<file path="config.mk">
export PLATFORM = ihp-sg13g2
export DESIGN_NAME = direction_cmd_queue
export DESIGN_NICKNAME = d
export VERILOG_FILES = /design/src/rtl/direction_cmd_queue.sv
export SDC_FILE = /design/constraint.sdc
export NUM_CORES = 1
export LEC_CHECK = 0
export BUFFER_PORTS_ARGS = -buffer_cell sg13g2_buf_2
export CORE_MARGIN = 20
export CORE_UTILIZATION = 35
export CTS_CLUSTER_SIZE = 4
export DETAILED_ROUTE_END_ITERATION = 7
export PLACE_DENSITY = 0.53
export SYNTH_ARGS = -nofsm -noshare
export SYNTH_HDL_FRONTEND = slang
export SYNTH_SLANG_ARGS = --single-unit
</file>
<file path="constraint.sdc">
create_clock -name clk -period 3.1 [get_ports clk]
set_input_delay 0.775 -clock clk [delete_from_list [all_inputs] [get_ports clk]]
set_output_delay 0.775 -clock clk [all_outputs]
set_load 0.01 [all_outputs]
</file>
<file path="src/rtl/direction_cmd_queue.sv">
// rtl/direction_cmd_queue.sv - button sync/debounce/edge/encode feeding a small direction command FIFO.
// Optional macro REVERSE_FILTER_EN drops pushes that directly reverse the reference direction.
module direction_cmd_queue #(
  parameter int DEBOUNCE_CYCLES = 1000000,
  parameter int CNT_W           = 20,
  parameter int DEPTH           = 4,
  parameter int PTR_W           = 2
) (
  input  logic             clk,
  input  logic             reset,
  input  logic             btn_up,
  input  logic             btn_down,
  input  logic             btn_left,
  input  logic             btn_right,
  input  logic             btn_pause,
  input  logic             pop,
  output logic [2:0]       cmd,
  output logic             cmd_valid,
  output logic [PTR_W:0]   count,
  output logic             overflow
);

  localparam logic [CNT_W-1:0] DEB_MAX  = CNT_W'(DEBOUNCE_CYCLES - 1);
  localparam logic [PTR_W:0]   FULL_CNT = (PTR_W+1)'(DEPTH);

  // Bit order: 0 up, 1 down, 2 left, 3 right, 4 pause.
  logic [4:0] btn_raw;
  assign btn_raw = {btn_pause, btn_right, btn_left, btn_down, btn_up};

  logic [4:0]       sync1_q, sync1_d, sync2_q, sync2_d;
  logic [4:0]       deb_q, deb_d, deb_dly_q, deb_dly_d, ev_q, ev_d;
  logic [CNT_W-1:0] cnt_q [5];
  logic [CNT_W-1:0] cnt_d [5];
  logic [2:0]       code_q, code_d;
  logic [2:0]       mem_q [DEPTH];
  logic [2:0]       mem_d [DEPTH];
  logic [PTR_W-1:0] wr_ptr_q, wr_ptr_d, rd_ptr_q, rd_ptr_d;
  logic [PTR_W:0]   count_q, count_d;
  logic             overflow_q, overflow_d;

  logic [PTR_W-1:0] tail_ptr;
  logic [2:0]       last_code;
  logic             nonempty, full, discard, push_req, pop_ok, push_ok;

  assign tail_ptr  = wr_ptr_q - PTR_W'(1);
  assign last_code = mem_q[tail_ptr];
  assign nonempty  = (count_q != '0);
  assign full      = (count_q == FULL_CNT);

`ifdef REVERSE_FILTER_EN
  logic [2:0] last_pop_q, last_pop_d;
  logic [2:0] ref_code;
  logic       is_reverse;

  // With an empty queue the last consumed direction is the reference.
  assign ref_code   = nonempty ? last_code : last_pop_q;
  assign is_reverse = (code_q == 3'd1 && ref_code == 3'd2) || (code_q == 3'd2 && ref_code == 3'd1) ||
                      (code_q == 3'd3 && ref_code == 3'd4) || (code_q == 3'd4 && ref_code == 3'd3);
  assign discard    = (nonempty && code_q == last_code) || is_reverse;
`else
  assign discard    = nonempty && (code_q == last_code);
`endif

  assign push_req = (code_q != 3'd0) && !discard;
  assign pop_ok   = pop && nonempty;
  assign push_ok  = push_req && (!full || pop_ok);

  always_comb begin
    sync1_d   = btn_raw;
    sync2_d   = sync1_q;
    deb_d     = deb_q;
    deb_dly_d = deb_q;
    ev_d      = deb_q & ~deb_dly_q;
    for (int i = 0; i < 5; i++) begin
      cnt_d[i] = '0;
      if (sync2_q[i] != deb_q[i]) begin
        if (cnt_q[i] == DEB_MAX) begin
          deb_d[i] = sync2_q[i];
        end else begin
          cnt_d[i] = cnt_q[i] + CNT_W'(1);
        end
      end
    end

    code_d = 3'd0;
    if (ev_q[4])      code_d = 3'd5;
    else if (ev_q[0]) code_d = 3'd1;
    else if (ev_q[1]) code_d = 3'd2;
    else if (ev_q[2]) code_d = 3'd3;
    else if (ev_q[3]) code_d = 3'd4;
  end

  always_comb begin
    mem_d      = mem_q;
    wr_ptr_d   = wr_ptr_q;
    rd_ptr_d   = rd_ptr_q;
    count_d    = count_q;
    overflow_d = push_req && full && !pop_ok;
`ifdef REVERSE_FILTER_EN
    last_pop_d = last_pop_q;
`endif
    if (push_ok) begin
      mem_d[wr_ptr_q] = code_q;
      wr_ptr_d        = wr_ptr_q + PTR_W'(1);
    end
    if (pop_ok) begin
      rd_ptr_d = rd_ptr_q + PTR_W'(1);
`ifdef REVERSE_FILTER_EN
      last_pop_d = mem_q[rd_ptr_q];
`endif
    end
    if (push_ok && !pop_ok)      count_d = count_q + 1'b1;
    else if (pop_ok && !push_ok) count_d = count_q - 1'b1;
  end

  always_ff @(posedge clk) begin
    if (reset) begin
      sync1_q    <= '0;
      sync2_q    <= '0;
      deb_q      <= '0;
      deb_dly_q  <= '0;
      ev_q       <= '0;
      code_q     <= '0;
      wr_ptr_q   <= '0;
      rd_ptr_q   <= '0;
      count_q    <= '0;
      overflow_q <= 1'b0;
      for (int i = 0; i < 5; i++) cnt_q[i] <= '0;
`ifdef REVERSE_FILTER_EN
      last_pop_q <= 3'd0;
`endif
    end else begin
      sync1_q    <= sync1_d;
      sync2_q    <= sync2_d;
      deb_q      <= deb_d;
      deb_dly_q  <= deb_dly_d;
      ev_q       <= ev_d;
      code_q     <= code_d;
      wr_ptr_q   <= wr_ptr_d;
      rd_ptr_q   <= rd_ptr_d;
      count_q    <= count_d;
      overflow_q <= overflow_d;
      for (int i = 0; i < 5; i++) cnt_q[i] <= cnt_d[i];
`ifdef REVERSE_FILTER_EN
      last_pop_q <= last_pop_d;
`endif
    end
  end

  // Storage needs no reset: the head is masked while the queue is empty.
  always_ff @(posedge clk) begin
    for (int i = 0; i < DEPTH; i++) mem_q[i] <= mem_d[i];
  end

  assign cmd       = nonempty ? mem_q[rd_ptr_q] : 3'd0;
  assign cmd_valid = nonempty;
  assign count     = count_q;
  assign overflow  = overflow_q;

endmodule

</file>
<file path="ihp-sg13g2_excerpts/config.mk">
# Excerpt of ihp-sg13g2/config.mk
# A value set with ?= is a default, which the design's own settings replace.
export DONT_USE_CELLS += \
sg13g2_lgcp_1 \
sg13g2_sighold \
sg13g2_slgcp_1 \
sg13g2_dfrbp_2
export IO_PLACER_V ?= Metal2
export IO_PLACER_H ?= Metal3
export CORE_MARGIN ?= 17.5
export PLACE_DENSITY ?= 0.65
export MIN_ROUTING_LAYER    ?= Metal2
export MAX_ROUTING_LAYER    ?= Metal5
</file>
<file path="ihp-sg13g2_excerpts/tech.lef">
# Excerpt of ihp-sg13g2/lef/sg13g2_tech.lef
LAYER Metal2
  TYPE ROUTING ;
  DIRECTION VERTICAL ;
  PITCH 0.48 ;
  WIDTH 0.20 ;
END Metal2
LAYER Metal3
  TYPE ROUTING ;
  DIRECTION HORIZONTAL ;
  PITCH 0.42 ;
  WIDTH 0.20 ;
END Metal3
LAYER Metal4
  TYPE ROUTING ;
  DIRECTION VERTICAL ;
  PITCH 0.48 ;
  WIDTH 0.20 ;
END Metal4
LAYER Metal5
  TYPE ROUTING ;
  DIRECTION HORIZONTAL ;
  PITCH 0.42 ;
  WIDTH 0.20 ;
END Metal5
# Excerpt of ihp-sg13g2/lef/sg13g2_stdcell.lef
SITE CoreSite
  CLASS CORE ;
  SIZE 0.48 BY 3.78 ;
END CoreSite
</file>
<file path="ihp-sg13g2_excerpts/setRC.tcl">
# Excerpt of ihp-sg13g2/setRC.tcl
# kohm/um and pF/um, for estimates until the routed wires are extracted.
set_layer_rc -layer Metal2 -resistance 2.53519E-03 -capacitance 1.69121E-04
set_layer_rc -layer Metal3 -resistance 1.54329E-03 -capacitance 1.82832E-04
set_layer_rc -layer Metal4 -resistance 6.31424E-04 -capacitance 1.66454E-04
set_layer_rc -layer Metal5 -resistance 6.84051E-04 -capacitance 8.57431E-05
set_wire_rc -signal -resistance 2.07259E-03 -capacitance 1.73072E-04
set_wire_rc -clock -resistance 2.48603E-03 -capacitance 1.44812E-04
</file>
<file path="ihp-sg13g2_excerpts/cells.lib">
/* An excerpt, not the whole library; the values are those that the flow read. Cells: for some kinds
   of gate, the type with the most instances after synthesis of run 1. It also covers part of the
   worst setup path after layout of run 1. Some of that path's arcs have their delay table, in full.
   Of an arc's conditions, only those that set its delay on the path are kept. Further tables are
   examples, with their first few index points only. Everything else is left out. */
/* ihp-sg13g2/lib/sg13g2_stdcell_typ_1p20V_25C.lib */
library (sg13g2_stdcell_typ_1p20V_25C) {
  delay_model : table_lookup;
  capacitive_load_unit (1,pf);
  leakage_power_unit : "1pW";
  time_unit : "1ns";
  voltage_unit : "1V";
  nom_temperature : 25;
  nom_voltage : 1.2;
  operating_conditions (sg13g2_stdcell_typ_1p20V_25C) {
    process : 1;
    temperature : 25;
    voltage : 1.2;
  }
  lu_table_template (TIMING_DELAY_7x7ds1) {
    variable_1 : input_net_transition;
    variable_2 : total_output_net_capacitance;
  }
  power_lut_template (passive_POWER_7x1ds1) {
    variable_1 : input_transition_time;
  }
  cell (sg13g2_dfrbpq_1) {
    area : 48.9888;
    cell_leakage_power : 510.516;
    pin (Q) {
      direction : "output";
      function : "IQ";
    }
    pin (CLK) {
      direction : "input";
      capacitance : 0.00276968;
      internal_power () {
        rise_power (passive_POWER_7x1ds1) {
          index_1 ("0.0186, 0.0966");
          values ( \
            "0.0110468, 0.0106605" \
          );
        }
      }
    }
    pin (D) {
      direction : "input";
      capacitance : 0.00141962;
    }
    pin (RESET_B) {
      direction : "input";
      capacitance : 0.00508666;
    }
    ff (IQ,IQN) {
      clear : "RESET_B'";
      clocked_on : "CLK";
      next_state : "D";
    }
  }
  cell (sg13g2_mux4_1) {
    area : 38.1024;
    pin (X) {
      direction : "output";
      function : "(A0*(!S0*!S1))+(A1*(S0*!S1))+(A2*(!S0*S1))+(A3*(S0*S1))";
      timing () {
        related_pin : "S0";
        timing_sense : negative_unate;
        timing_type : combinational;
        when : "(A2 * !A3 * S1)";
        cell_fall (TIMING_DELAY_7x7ds1) {
          index_1 ("0.0186, 0.0966, 0.174, 0.3294, 0.6408, 1.263, 2.5074");
          index_2 ("0.001, 0.0234, 0.039, 0.0648, 0.108, 0.18, 0.3");
          values ( \
            "0.194835, 0.275779, 0.316005, 0.376246, 0.473544, 0.633285, 0.898353", \
            "0.234428, 0.315231, 0.355565, 0.416041, 0.513167, 0.672991, 0.938279", \
            "0.259685, 0.3404, 0.380296, 0.440952, 0.538142, 0.697789, 0.963171", \
            "0.296848, 0.377372, 0.417106, 0.477745, 0.574825, 0.734406, 0.999884", \
            "0.352369, 0.433161, 0.472763, 0.533236, 0.630368, 0.789764, 1.05485", \
            "0.432988, 0.514317, 0.554269, 0.61458, 0.711835, 0.871289, 1.13639", \
            "0.545097, 0.628162, 0.66899, 0.729649, 0.827378, 0.987331, 1.25271" \
          );
        }
      }
    }
    pin (A0) {
      direction : "input";
      capacitance : 0.0027824;
    }
    pin (A1) {
      direction : "input";
      capacitance : 0.00275974;
    }
    pin (A2) {
      direction : "input";
      capacitance : 0.00278105;
    }
    pin (A3) {
      direction : "input";
      capacitance : 0.00284281;
    }
    pin (S0) {
      direction : "input";
      capacitance : 0.00824878;
    }
    pin (S1) {
      direction : "input";
      capacitance : 0.00501805;
    }
  }
  cell (sg13g2_nand2_1) {
    area : 7.2576;
    cell_leakage_power : 81.2456;
    pin (Y) {
      direction : "output";
      function : "!(A*B)";
    }
    pin (A) {
      direction : "input";
      capacitance : 0.00288593;
    }
    pin (B) {
      direction : "input";
      capacitance : 0.00297812;
    }
  }
  cell (sg13g2_nor2_1) {
    area : 7.2576;
    cell_leakage_power : 82.9235;
    pin (Y) {
      direction : "output";
      function : "!(A+B)";
    }
    pin (A) {
      direction : "input";
      capacitance : 0.00304068;
    }
    pin (B) {
      direction : "input";
      capacitance : 0.00291906;
    }
  }
  cell (sg13g2_nor2b_1) {
    area : 9.072;
    pin (Y) {
      direction : "output";
      function : "!(A+!B_N)";
      timing () {
        related_pin : "B_N";
        timing_sense : positive_unate;
        timing_type : combinational;
        cell_fall (TIMING_DELAY_7x7ds1) {
          index_1 ("0.0186, 0.0966, 0.174, 0.3294, 0.6408, 1.263, 2.5074");
          index_2 ("0.001, 0.0234, 0.039, 0.0648, 0.108, 0.18, 0.3");
          values ( \
            "0.0589287, 0.112919, 0.147915, 0.205441, 0.3015, 0.46138, 0.72774", \
            "0.0923238, 0.147495, 0.182569, 0.240117, 0.336242, 0.49602, 0.762228", \
            "0.113054, 0.169206, 0.204346, 0.261917, 0.358008, 0.517771, 0.78403", \
            "0.141796, 0.200574, 0.23575, 0.293502, 0.38953, 0.549345, 0.81555", \
            "0.180153, 0.243676, 0.279303, 0.336598, 0.432651, 0.592597, 0.858562", \
            "0.227179, 0.300972, 0.337455, 0.394904, 0.490573, 0.650177, 0.915576", \
            "0.280666, 0.371576, 0.412031, 0.471462, 0.567971, 0.728887, 0.994759" \
          );
        }
      }
    }
    pin (A) {
      direction : "input";
      capacitance : 0.00292348;
    }
    pin (B_N) {
      direction : "input";
      capacitance : 0.00226593;
    }
  }
  cell (sg13g2_xnor2_1) {
    area : 14.5152;
    cell_leakage_power : 194.767;
    pin (Y) {
      direction : "output";
      function : "!(A^B)";
    }
    pin (A) {
      direction : "input";
      capacitance : 0.00562179;
    }
    pin (B) {
      direction : "input";
      capacitance : 0.00508831;
    }
  }
}
</file>
Use of the excerpt's cells after synthesis of run 1
{ "synth_cell_usage": {"columns": ["cell", "count", "total_area_um2"], "rows": [
  ["dfrbpq_1", 148, 7250.3],
  ["nor2_1", 126, 914.5],
  ["xnor2_1", 55, 798.3],
  ["nand2_1", 43, 312.1],
  ["nor2b_1", 26, 235.9],
  ["mux4_1", 4, 152.4],
  ["types not in the excerpt (26)", 287, 3193.3],
  ["all cells", 689, 12856.8]
]} }

Cell delays on the worst setup path of the routed design of run 1
Loads are pin plus wire capacitance. Wire resistance can move a delay away from a plain table lookup.
{ "layout_launch": {"kind": "reg2out", "launch_clk_at_ns": 0.3675} }
{ "layout_arcs": {"columns": ["cell", "arc", "edges", "input_wire_delay_ns", "input_slew_ns", "fanout", "load_cap_pF", "cell_delay_ns", "out_arrival_ns"], "rows": [
  ["dfrbpq_1", "CLK to Q", "rise to rise", 0.0000, 0.0243, 4, 0.0454, 0.2847, 0.6522],
  ["mux4_1", "S0 to X", "rise to fall", 0.0012, 0.1887, 1, 0.0037, 0.2729, 0.9263],
  ["nor2b_1", "B_N to Y", "fall to fall", 0.0000, 0.0420, 1, 0.0046, 0.0776, 1.0039],
  ["buf_2", "A to X", "fall to fall", 0.0000, 0.0594, 1, 0.0133, 0.0966, 1.1006]
]} }
{ "layout_path_end": {"arrival_ns": 1.1008, "required_time_ns": 2.3250, "path_slack_ns": 1.2242} }

==> flow_metrics.py, run 1 <==
metrics = {
    "place": {
        "place_ws_ns": 1.24,
        "numPortBuffers": 15,
        "place_congestion": 0.492,
        "hpwl_um": 11800,
        "placed_cell_area_um2": 13900,
    },
    "power_and_ir_drop": {
        "p_sw_mw": 0.718,
        "leakage_nw": 1320,
        "vdd_ir_drop_max_mv": 4.96,
        "p_int_mw": 4.17,
        "pwr-share-comb": 0.012,
        "swShare": 0.147,
        "clockPowerShare": 0.452,
        "power_density_nw_per_um2": 317,
        "p_seq_frac": 0.535,
    },
    "yosys": {
        "seq_area_frac_synth": 0.564,
        "synth_seq_cells": 148,
        "synth_top_area_cell": "dfrbpq_1",
        "syn_avg_cell_area_um2": 18.7,
        "syn_area_um2": 12900,
        "synth_cell_types": 32,
        "synthCells": 689,
        "synth_top_area_share": 0.564,
        "yosysWarnings": 2,
        "ys_top_cells_by_area": "dfrbpq_1, nor2_1, xnor2_1",
    },
    "routing": {
        "wl_per_cell_um": 18.8,
        "firstDrtPassIters": 4,
        "vias": 4554,
        "drcViolationCount": 0,
        "drtIter0Drc": 98,
        "wl_um": 16800,
        "ant_nets": 0,
        "viasPerCell": 5.08,
    },
    "worst_setup_path": {
        "start_kind": "register",
        "r2r_setup_slack_ns": 1.41,
        "r2r_end": "mem_q[2]",
        "arrival_ns": 1.10,
        "slowest_delay_ns": 0.28,
        "crit_family": "flip-flops",
        "reg2reg_from": "wr_ptr_q[0]",
        "slowest_stage": "dfrbpq_1",
        "rr_worst_depth": 7,
        "cp.required_ns": 2.32,
        "path_max_fanout": 4,
        "crit_type": "reg -> out",
        "crit_chain": "mux4_1, nor2b_1, buf_2",
        "crit_path_end_kind": "output port",
        "cp.buffers_inverters": 1,
    },
    "clock_tree": {
        "clock_latency_ns": 0.37,
        "cts-root-buf": "buf_8",
        "cts_setup_buffers": 0,
        "ctsHoldBuffers": 0,
        "path_clk_slew_ns": 0.02,
        "tritoncts": "built",
        "cts_buffers": 49,
        "cts_resized": 0,
        "htree_levels": 5,
        "clk_path_buf_depth": 3,
        "clkSinkCount": 148,
    },
    "die": {
        "tap_cells": 0,
        "start_util": 0.363,
        "fp.dieArea_um2": 53700,
        "num_rows": 49,
        "boundaryPins": 16,
        "die_h_um": 232,
        "coreArea_um2": 35400,
        "die_x_um": 232,
    },
    "global_route": {
        "antenna_found_initial": 0,
        "grt.total_usage": 0.0451,
        "grt_pass1_wl_um": 29200,
        "grt_pass1_vias": 4918,
        "grt_overflow_total": 0,
        "grt_max_degree": 17,
    },
    "sta": {
        "period_minus_slack_ns": 1.88,
        "setup_slack_ns": 1.22,
        "max_freq_mhz": 533,
        "drv_fanout": 1,
        "rsz0062_at_grt": "no",
        "finalHoldViolations": 0,
        "fin_setup_tns_ns": 0,
        "slew_headroom": 0.831,
        "slew_viol_final": 0,
        "skew_ns": 0.00625,
        "finalSetupViolations": 0,
        "tightestPinTransition_ns": 0.424,
        "post-route-period-util": 0.605,
    },
    "hold_path": {
        "hold_path_class": "reg -> reg",
        "holdPathStages": 1,
        "hold_start": "deb_dly_q[3]",
        "min_to": "ev_q[3]",
    },
    "cells_and_area": {
        "layout_common_cells": "dfrbpq_1, tiehi, nor2_1",
        "area_delta_synth_final_pct": 20.2,
        "final_core_util": 0.437,
        "num_antenna_cells": 0,
        "fin_nets": 895,
        "final_cell_area_um2": 15400,
        "drive_above_1_share": 0.0792,
        "nFillCells": 2112,
    },
    "status": {
        "violations": "fanout limit",
        "status": "finished with violations",
    },
    "job": {
        "cap_violations": 0,
    },
}
[flip-flops by register name (all words and copies together) (netlist names), 2 cells and up]
register   count
code_q         3
sync2_q        5
count          3
wr_ptr_q       2
deb_dly_d      5
sync1_q        5
ev_q           5
deb_dly_q      5
cnt_q        100
mem_q         12
rd_ptr_q       2
[Yosys cell counts (all sizes together)]
library cell,number
a21o,1
a21oi,12
a221oi,4
and2,9
and3,1
and4,6
buf,36
dfrbpq,148
inv,23
mux2,18
mux4,4
nand2,43
nand2b,12
nand3,35
nand3b,3
nand4,24
nor2,126
nor2b,26
nor3,15
nor4,22
o21ai,6
or2,4
or3,3
tiehi,1
xnor2,55
xor2,52
[through the flow]
step           total power [mW]  cells  hold WS, ns
6_report                   4.89    897        0.223
5_1_grt                    5.04    897        0.220
4_1_cts                    4.93    897        0.222
3_5_place_dp               2.70    836        0.219
3_3_place_gp               2.70    836        0.218
2_1_floorplan              2.69    836        0.214
[kinds of logic (layout without fill, tap and decap cells)]
| kind of cell | count (synthesis) | after routing | share of synthesized area |
|---|---|---|---|
| and+or+nand+nor | 329 | 329 | 0.223 |
| buffers and inverters | 59 | 120 | 0.0357 |
| DFF | 148 | 148 | 0.564 |
| xor gates and xnor gates | 107 | 107 | 0.121 |
| AOI/OAI and AO/OA | 23 | 23 | 0.0191 |
| other | 1 | 148 | 0.000564 |
| muxes | 22 | 22 | 0.0373 |
[worst max-delay path by stage]
stage | start | to | slack (ns) | cells past startpoint
global route | count[1] | cmd_valid | 1.09 | 3
finish | rd_ptr_q[1] | cmd[2] | 1.22 | 3
CTS | rd_ptr_q[1] | cmd[2] | 1.18 | 3
global placement | reset | cnt_q[0][54] | 1.28 | 6
floorplan | pop | mem_q[3] | 1.47 | 4
detailed placement | reset | cnt_q[0][72] | 1.24 | 8
[per-layer routing]
| metal | wire [µm] | vias to the layer above | GRT usage |
|---|---|---|---|
| Metal5 | 0 | - | 0 |
| Metal4 | 42 | 0 | 0 |
| Metal3 | 7330 | 12 | 0.0731 |
| Metal2 | 9460 | 1868 | 0.111 |
| Metal1 | - | 2674 | - |
[power groups by stage]
| stage | sequential [mW] | clock, mW | combinational, mW |
|---|---|---|---|
| floorplan | 2.64 | 0 | 0.0504 |
| global placement | 2.64 | 0 | 0.0591 |
| detailed placement | 2.64 | 0 | 0.0593 |
| CTS | 2.62 | 2.25 | 0.0595 |
| global route | 2.62 | 2.35 | 0.0705 |
| finish | 2.62 | 2.21 | 0.0610 |
[cell type report]
cell class / instances / area (µm²) / share of cell area
tie cells: 148 / 1070 / 0.0695
repair buffers: 36 / 288 / 0.0187
flip-flops and latches: 148 / 7250 / 0.469
multi-input cells: 481 / 5140 / 0.333
inverters: 23 / 125 / 0.00810
clock buffers: 49 / 1500 / 0.0974
clock inverters: 12 / 65.3 / 0.00423
Power figures use the tool's default switching activity.
==> run 2, diff against run 1 <==
Settings changed: PLACE_DENSITY 0.53 to 0.55.
Clock period 3.1 ns to 1.7 ns, I/O delays scaled along.
==> run 2 against run 1 <==
The run still ends with fanout limit unresolved. Via count is 2.6% higher. Largest power group unchanged. Cell count increased by 1.3%. Highest routed layer unchanged. Core utilization rose by 0.27 points. Total power is 82% higher. Combinational power is 87% higher. Wire length decreased by 1.1%. Sequential power increased by 82%.
==> flow_metrics.py, run 2 (synthesis results as in run 1) <==
metrics = {
    "die": {
        "coreArea_um2": 35400,
        "tap_cells": 0,
        "fp.dieArea_um2": 53700,
        "die_x_um": 232,
        "start_util": 0.363,
        "boundaryPins": 16,
        "die_h_um": 232,
        "num_rows": 49,
    },
    "sta": {
        "holdWs_ns": 0.211,
        "max_freq_mhz": 650,
        "setup_slack_ns": 0.161,
        "slew_headroom": 0.892,
        "skew_ns": 0.00472,
        "slew_viol_final": 0,
        "period_minus_slack_ns": 1.54,
        "rsz0062_at_grt": "no",
        "drv_fanout": 1,
        "post-route-period-util": 0.905,
        "tightestPinTransition_ns": 0.270,
        "finalSetupViolations": 0,
        "fin_setup_tns_ns": 0,
        "finalHoldViolations": 0,
    },
    "place": {
        "numPortBuffers": 15,
        "placed_cell_area_um2": 14000,
        "hpwl_um": 11800,
        "place_ws_ns": 0.154,
        "dp_cells": 848,
        "place_congestion": 0.494,
    },
    "hold_path": {
        "holdPathStages": 2,
        "hold_path_class": "in -> reg",
        "min_to": "sync1_q[1]",
        "hold_start": "btn_down",
    },
    "power_and_ir_drop": {
        "swShare": 0.145,
        "leakage_nw": 1310,
        "p_seq_frac": 0.536,
        "power_density_nw_per_um2": 573,
        "clockPowerShare": 0.451,
        "vdd_ir_drop_max_mv": 6.12,
        "p_sw_mw": 1.30,
        "p_int_mw": 7.61,
        "pwr-share-comb": 0.013,
    },
    "cells_and_area": {
        "reg_top3": "cnt_q x100, mem_q x12",
        "area_delta_synth_final_pct": 20.9,
        "largest_reg_flops": 100,
        "nFillCells": 2133,
        "drive_above_1_share": 0.0825,
        "multi_input_area_um2": 5140,
        "fin_nets": 907,
        "regMostFlops": "cnt_q",
        "register_area_um2": 7250,
        "final_cell_count_no_fill": 909,
        "final_cell_area_um2": 15500,
        "num_antenna_cells": 0,
        "layout_common_cells": "dfrbpq_1, tiehi, nor2_1",
    },
    "status": {
        "violations": "fanout limit",
        "status": "finished with violations",
    },
    "clock_tree": {
        "clk_path_buf_depth": 3,
        "htree_levels": 5,
        "cts_resized": 0,
        "path_clk_slew_ns": 0.02,
        "clkSinkCount": 148,
        "cts_buffers": 49,
        "clock_latency_ns": 0.37,
        "tritoncts": "built",
        "cts_setup_buffers": 0,
        "cts-root-buf": "buf_8",
        "ctsHoldBuffers": 0,
    },
    "worst_setup_path": {
        "crit_start": "rd_ptr_q[1]",
        "r2r_setup_slack_ns": 0.17,
        "crit_path_end_kind": "output port",
        "start_kind": "register",
        "crit_type": "reg -> out",
        "r2r_end": "cnt_q[0][86]",
        "rr_worst_depth": 6,
        "reg2reg_from": "cnt_q[0][80]",
        "path_max_fanout": 4,
        "arrival_ns": 1.11,
        "cp.required_ns": 1.27,
    },
    "global_route": {
        "grt_overflow_total": 0,
        "grt_pass1_wl_um": 28400,
        "grt_max_degree": 17,
        "grt_pass1_vias": 5030,
        "antenna_found_initial": 0,
        "grt.total_usage": 0.0439,
    },
    "routing": {
        "wl_um": 16700,
        "ant_nets": 0,
        "drt-metal2-wl_um": 9030,
        "drtIter0Drc": 109,
        "dr_wl_metal3_um": 7510,
        "vias": 4674,
        "drcViolationCount": 0,
        "wl_per_cell_um": 18.3,
        "viasPerCell": 5.14,
        "dr_wl_metal4_um": 113,
        "firstDrtPassIters": 4,
    },
    "job": {
        "cap_violations": 0,
    },
}
## run 2: cell types whose count changed in the layout (fill, tap and decap cells not counted)
| cell | previous run | this run |
|---|---|---|
| buf_2 | 15 | 19 |
| buf_1 | 21 | 29 |
## run 2: worst max path at each step
stage	endpoint	slack, ns
floorplan	cnt_q[0][99]	0.29
global placement	mem_q[1]	0.12
detailed placement	cnt_q[0][83]	0.15
CTS	cmd[2]	0.11
global route	cnt_q[0][83]	0.006
finish	cmd[2]	0.16
## run 2: critical path, cell delays in order, from the launching register on
cell and delay (ns):
dfrbpq_1 0.28, mux4_1 0.28, nor2b_1 0.08, buf_2 0.10
## run 2: metal layers
metal,up-vias,global-route usage,share of wire
Metal1,2687,-,-
Metal3,24,0.0727,0.45
Metal4,0,0,0.0068
Metal2,1963,0.106,0.54
Metal5,-,0,0
## run 2: cell type report
cell class                 instances  share of cell area
multi-input combinational        481               0.331
inverter                          23             0.00806
clock inverter                    12             0.00420
clock buffer                      49              0.0968
tie                              148              0.0691
sequential                       148               0.466
timing repair buffer              48              0.0246
## run 2: power by group through the flow
stage	clock network (mW)	registers, mW	logic, mW
floorplan	0	4.81	0.0918
global placement	0	4.81	0.111
detailed placement	0	4.81	0.111
CTS	4.10	4.77	0.111
global route	4.27	4.77	0.133
finish	4.02	4.77	0.114
## run 2: through the flow
step | total power, mW | utilization
after floorplan | 4.90 | -
after global placement | 4.92 | 0.395
after detailed placement | 4.92 | 0.395
after CTS | 8.99 | 0.439
after global routing | 9.17 | 0.439
final | 8.91 | 0.439
==> run 3, diff against run 2 <==
Settings changed: CAP_MARGIN set to 20, CELL_PAD_IN_SITES_DETAIL_PLACEMENT set to 0, CELL_PAD_IN_SITES_GLOBAL_PLACEMENT set to 1, PLACE_DENSITY 0.55 to 0.64.
==> run 3 against run 2 <==
The run still ends with fanout limit unresolved. Sequential share of layout area fell by 0.054 points. Maximum frequency fell by 2.1%. Combinational power barely moved. Die area did not move. Clock power barely moved. Critical path type is now reg -> reg.
==> flow_metrics.py, run 3 (synthesis results as in run 1) <==
metrics = {
    "status": {
        "status": "finished with violations",
        "violations": "fanout limit",
    },
    "cells_and_area": {
        "drive_above_1_share": 0.0837,
        "num_antenna_cells": 0,
        "final_cell_area_um2": 15600,
        "area_delta_synth_final_pct": 21.0,
        "largest_reg_flops": 100,
        "fin_nets": 906,
        "layout_common_cells": "dfrbpq_1, tiehi, nor2_1",
        "regMostFlops": "cnt_q",
        "reg_top3": "cnt_q x100, mem_q x12",
        "nFillCells": 2131,
    },
    "job": {
        "cap_violations": 0,
    },
    "worst_setup_path": {
        "cp.required_ns": 1.94,
        "path_max_fanout": 5,
        "arrival_ns": 1.82,
        "crit_path_end_kind": "register",
        "crit_type": "reg -> reg",
        "start_kind": "register",
    },
    "sta": {
        "max_freq_mhz": 636,
        "finalHoldViolations": 0,
        "post-route-period-util": 0.924,
        "drv_fanout": 1,
        "slew_viol_final": 0,
        "period_minus_slack_ns": 1.57,
        "holdWs_ns": 0.212,
        "slew_headroom": 0.834,
        "setup_slack_ns": 0.128,
        "skew_ns": 0.00712,
        "rsz0062_at_grt": "yes",
        "finalSetupViolations": 0,
        "tightestPinTransition_ns": 0.417,
    },
    "clock_tree": {
        "cts_resized": 0,
        "htree_levels": 5,
        "cts_setup_buffers": 0,
        "path_clk_slew_ns": 0.03,
        "cts-root-buf": "buf_8",
        "clock_latency_ns": 0.37,
        "tritoncts": "built",
        "clkSinkCount": 148,
        "clk_path_buf_depth": 3,
        "cts_buffers": 49,
        "ctsHoldBuffers": 0,
    },
    "routing": {
        "drcViolationCount": 0,
        "firstDrtPassIters": 4,
        "wl_um": 17300,
        "ant_nets": 0,
        "wl_per_cell_um": 19.1,
        "vias": 4656,
        "viasPerCell": 5.13,
        "drtIter0Drc": 115,
    },
    "global_route": {
        "use_metal3": 0.0712,
        "top_usage_layer": "Metal2",
        "antenna_found_initial": 0,
        "grt_pass1_wl_um": 29300,
        "grt_max_degree": 17,
        "metal2_usage": 0.113,
        "grt_pass1_vias": 4991,
        "globalRoutemetal4Util": 0,
        "grt.total_usage": 0.0450,
        "grt_overflow_total": 0,
    },
    "place": {
        "hpwl_um": 12600,
        "place_ws_ns": 0.113,
        "numPortBuffers": 15,
        "placed_cell_area_um2": 14000,
        "place_congestion": 0.495,
    },
    "hold_path": {
        "hold_path_class": "in -> reg",
    },
    "die": {
        "boundaryPins": 16,
        "fp.dieArea_um2": 53700,
        "coreArea_um2": 35400,
        "tap_cells": 0,
        "num_rows": 49,
        "start_util": 0.363,
        "die_h_um": 232,
        "die_x_um": 232,
    },
    "power_and_ir_drop": {
        "leakage_nw": 1310,
        "vdd_ir_drop_max_mv": 4.84,
        "power_density_nw_per_um2": 572,
        "finalPower_mw": 8.91,
    },
}
run 3: cell count changes in the layout (fill, tap and decap cells not counted), sizes merged:
cell	delta
buf	-1
run 3: path summary, 6_finish.rpt:
kind	startpoint	endpoint	slack, ns	depth (start not counted)
hold / removal	btn_up	sync1_q[0]	0.21	2
setup reg to reg	cnt_q[0][80]	cnt_q[0][99]	0.13	6
hold reg to reg	deb_dly_q[0]	ev_q[0]	0.22	1
setup / recovery	cnt_q[0][80]	cnt_q[0][99]	0.13	6
run 3: through the flow:
| step | util | TNS [ns] | instances |
|---|---|---|---|
| 2_1_floorplan | - | 0 | 836 |
| 3_3_place_gp | 0.395 | 0 | 847 |
| 3_5_place_dp | 0.395 | 0 | 847 |
| 4_1_cts | 0.439 | 0 | 908 |
| 5_1_grt | 0.440 | -0.0121 | 908 |
| 6_report | 0.440 | 0 | 908 |
run 3: worst max-delay path, stage by stage, from the launching register on:
cell      delay (ns)
dfrbpq_1        0.22
and4_1          0.22
nand4_1         0.25
nor4_2          0.30
nand3_1         0.21
or3_1           0.18
a21oi_2         0.06
run 3: final cells by class:
class / instances / area [µm²] / share of cell area
Sequential cell: 148 / 7250 / 0.466
Multi-Input combinational cell: 481 / 5150 / 0.331
Clock buffer: 49 / 1500 / 0.0967
Tie cell: 148 / 1070 / 0.0690
Timing Repair Buffer: 47 / 390 / 0.0251
Inverter: 23 / 125 / 0.00805
Clock inverter: 12 / 65.3 / 0.00420
run 3: power breakdown:
| group | internal [mW] | switching (mW) |
|---|---|---|
| registers | 4.76 | 0.0167 |
| clock network | 2.81 | 1.21 |
| logic | 0.0433 | 0.0717 |
| total | 7.61 | 1.30 |
run 3: routing by layer:
| layer | wire [µm] | up-vias | part of all wire |
|---|---|---|---|
| Metal5 | 0 | - | 0 |
| Metal2 | 9910 | 1965 | 0.57 |
| Metal3 | 7390 | 8 | 0.43 |
| Metal1 | - | 2683 | - |
| Metal4 | 15 | 0 | 0.00087 |
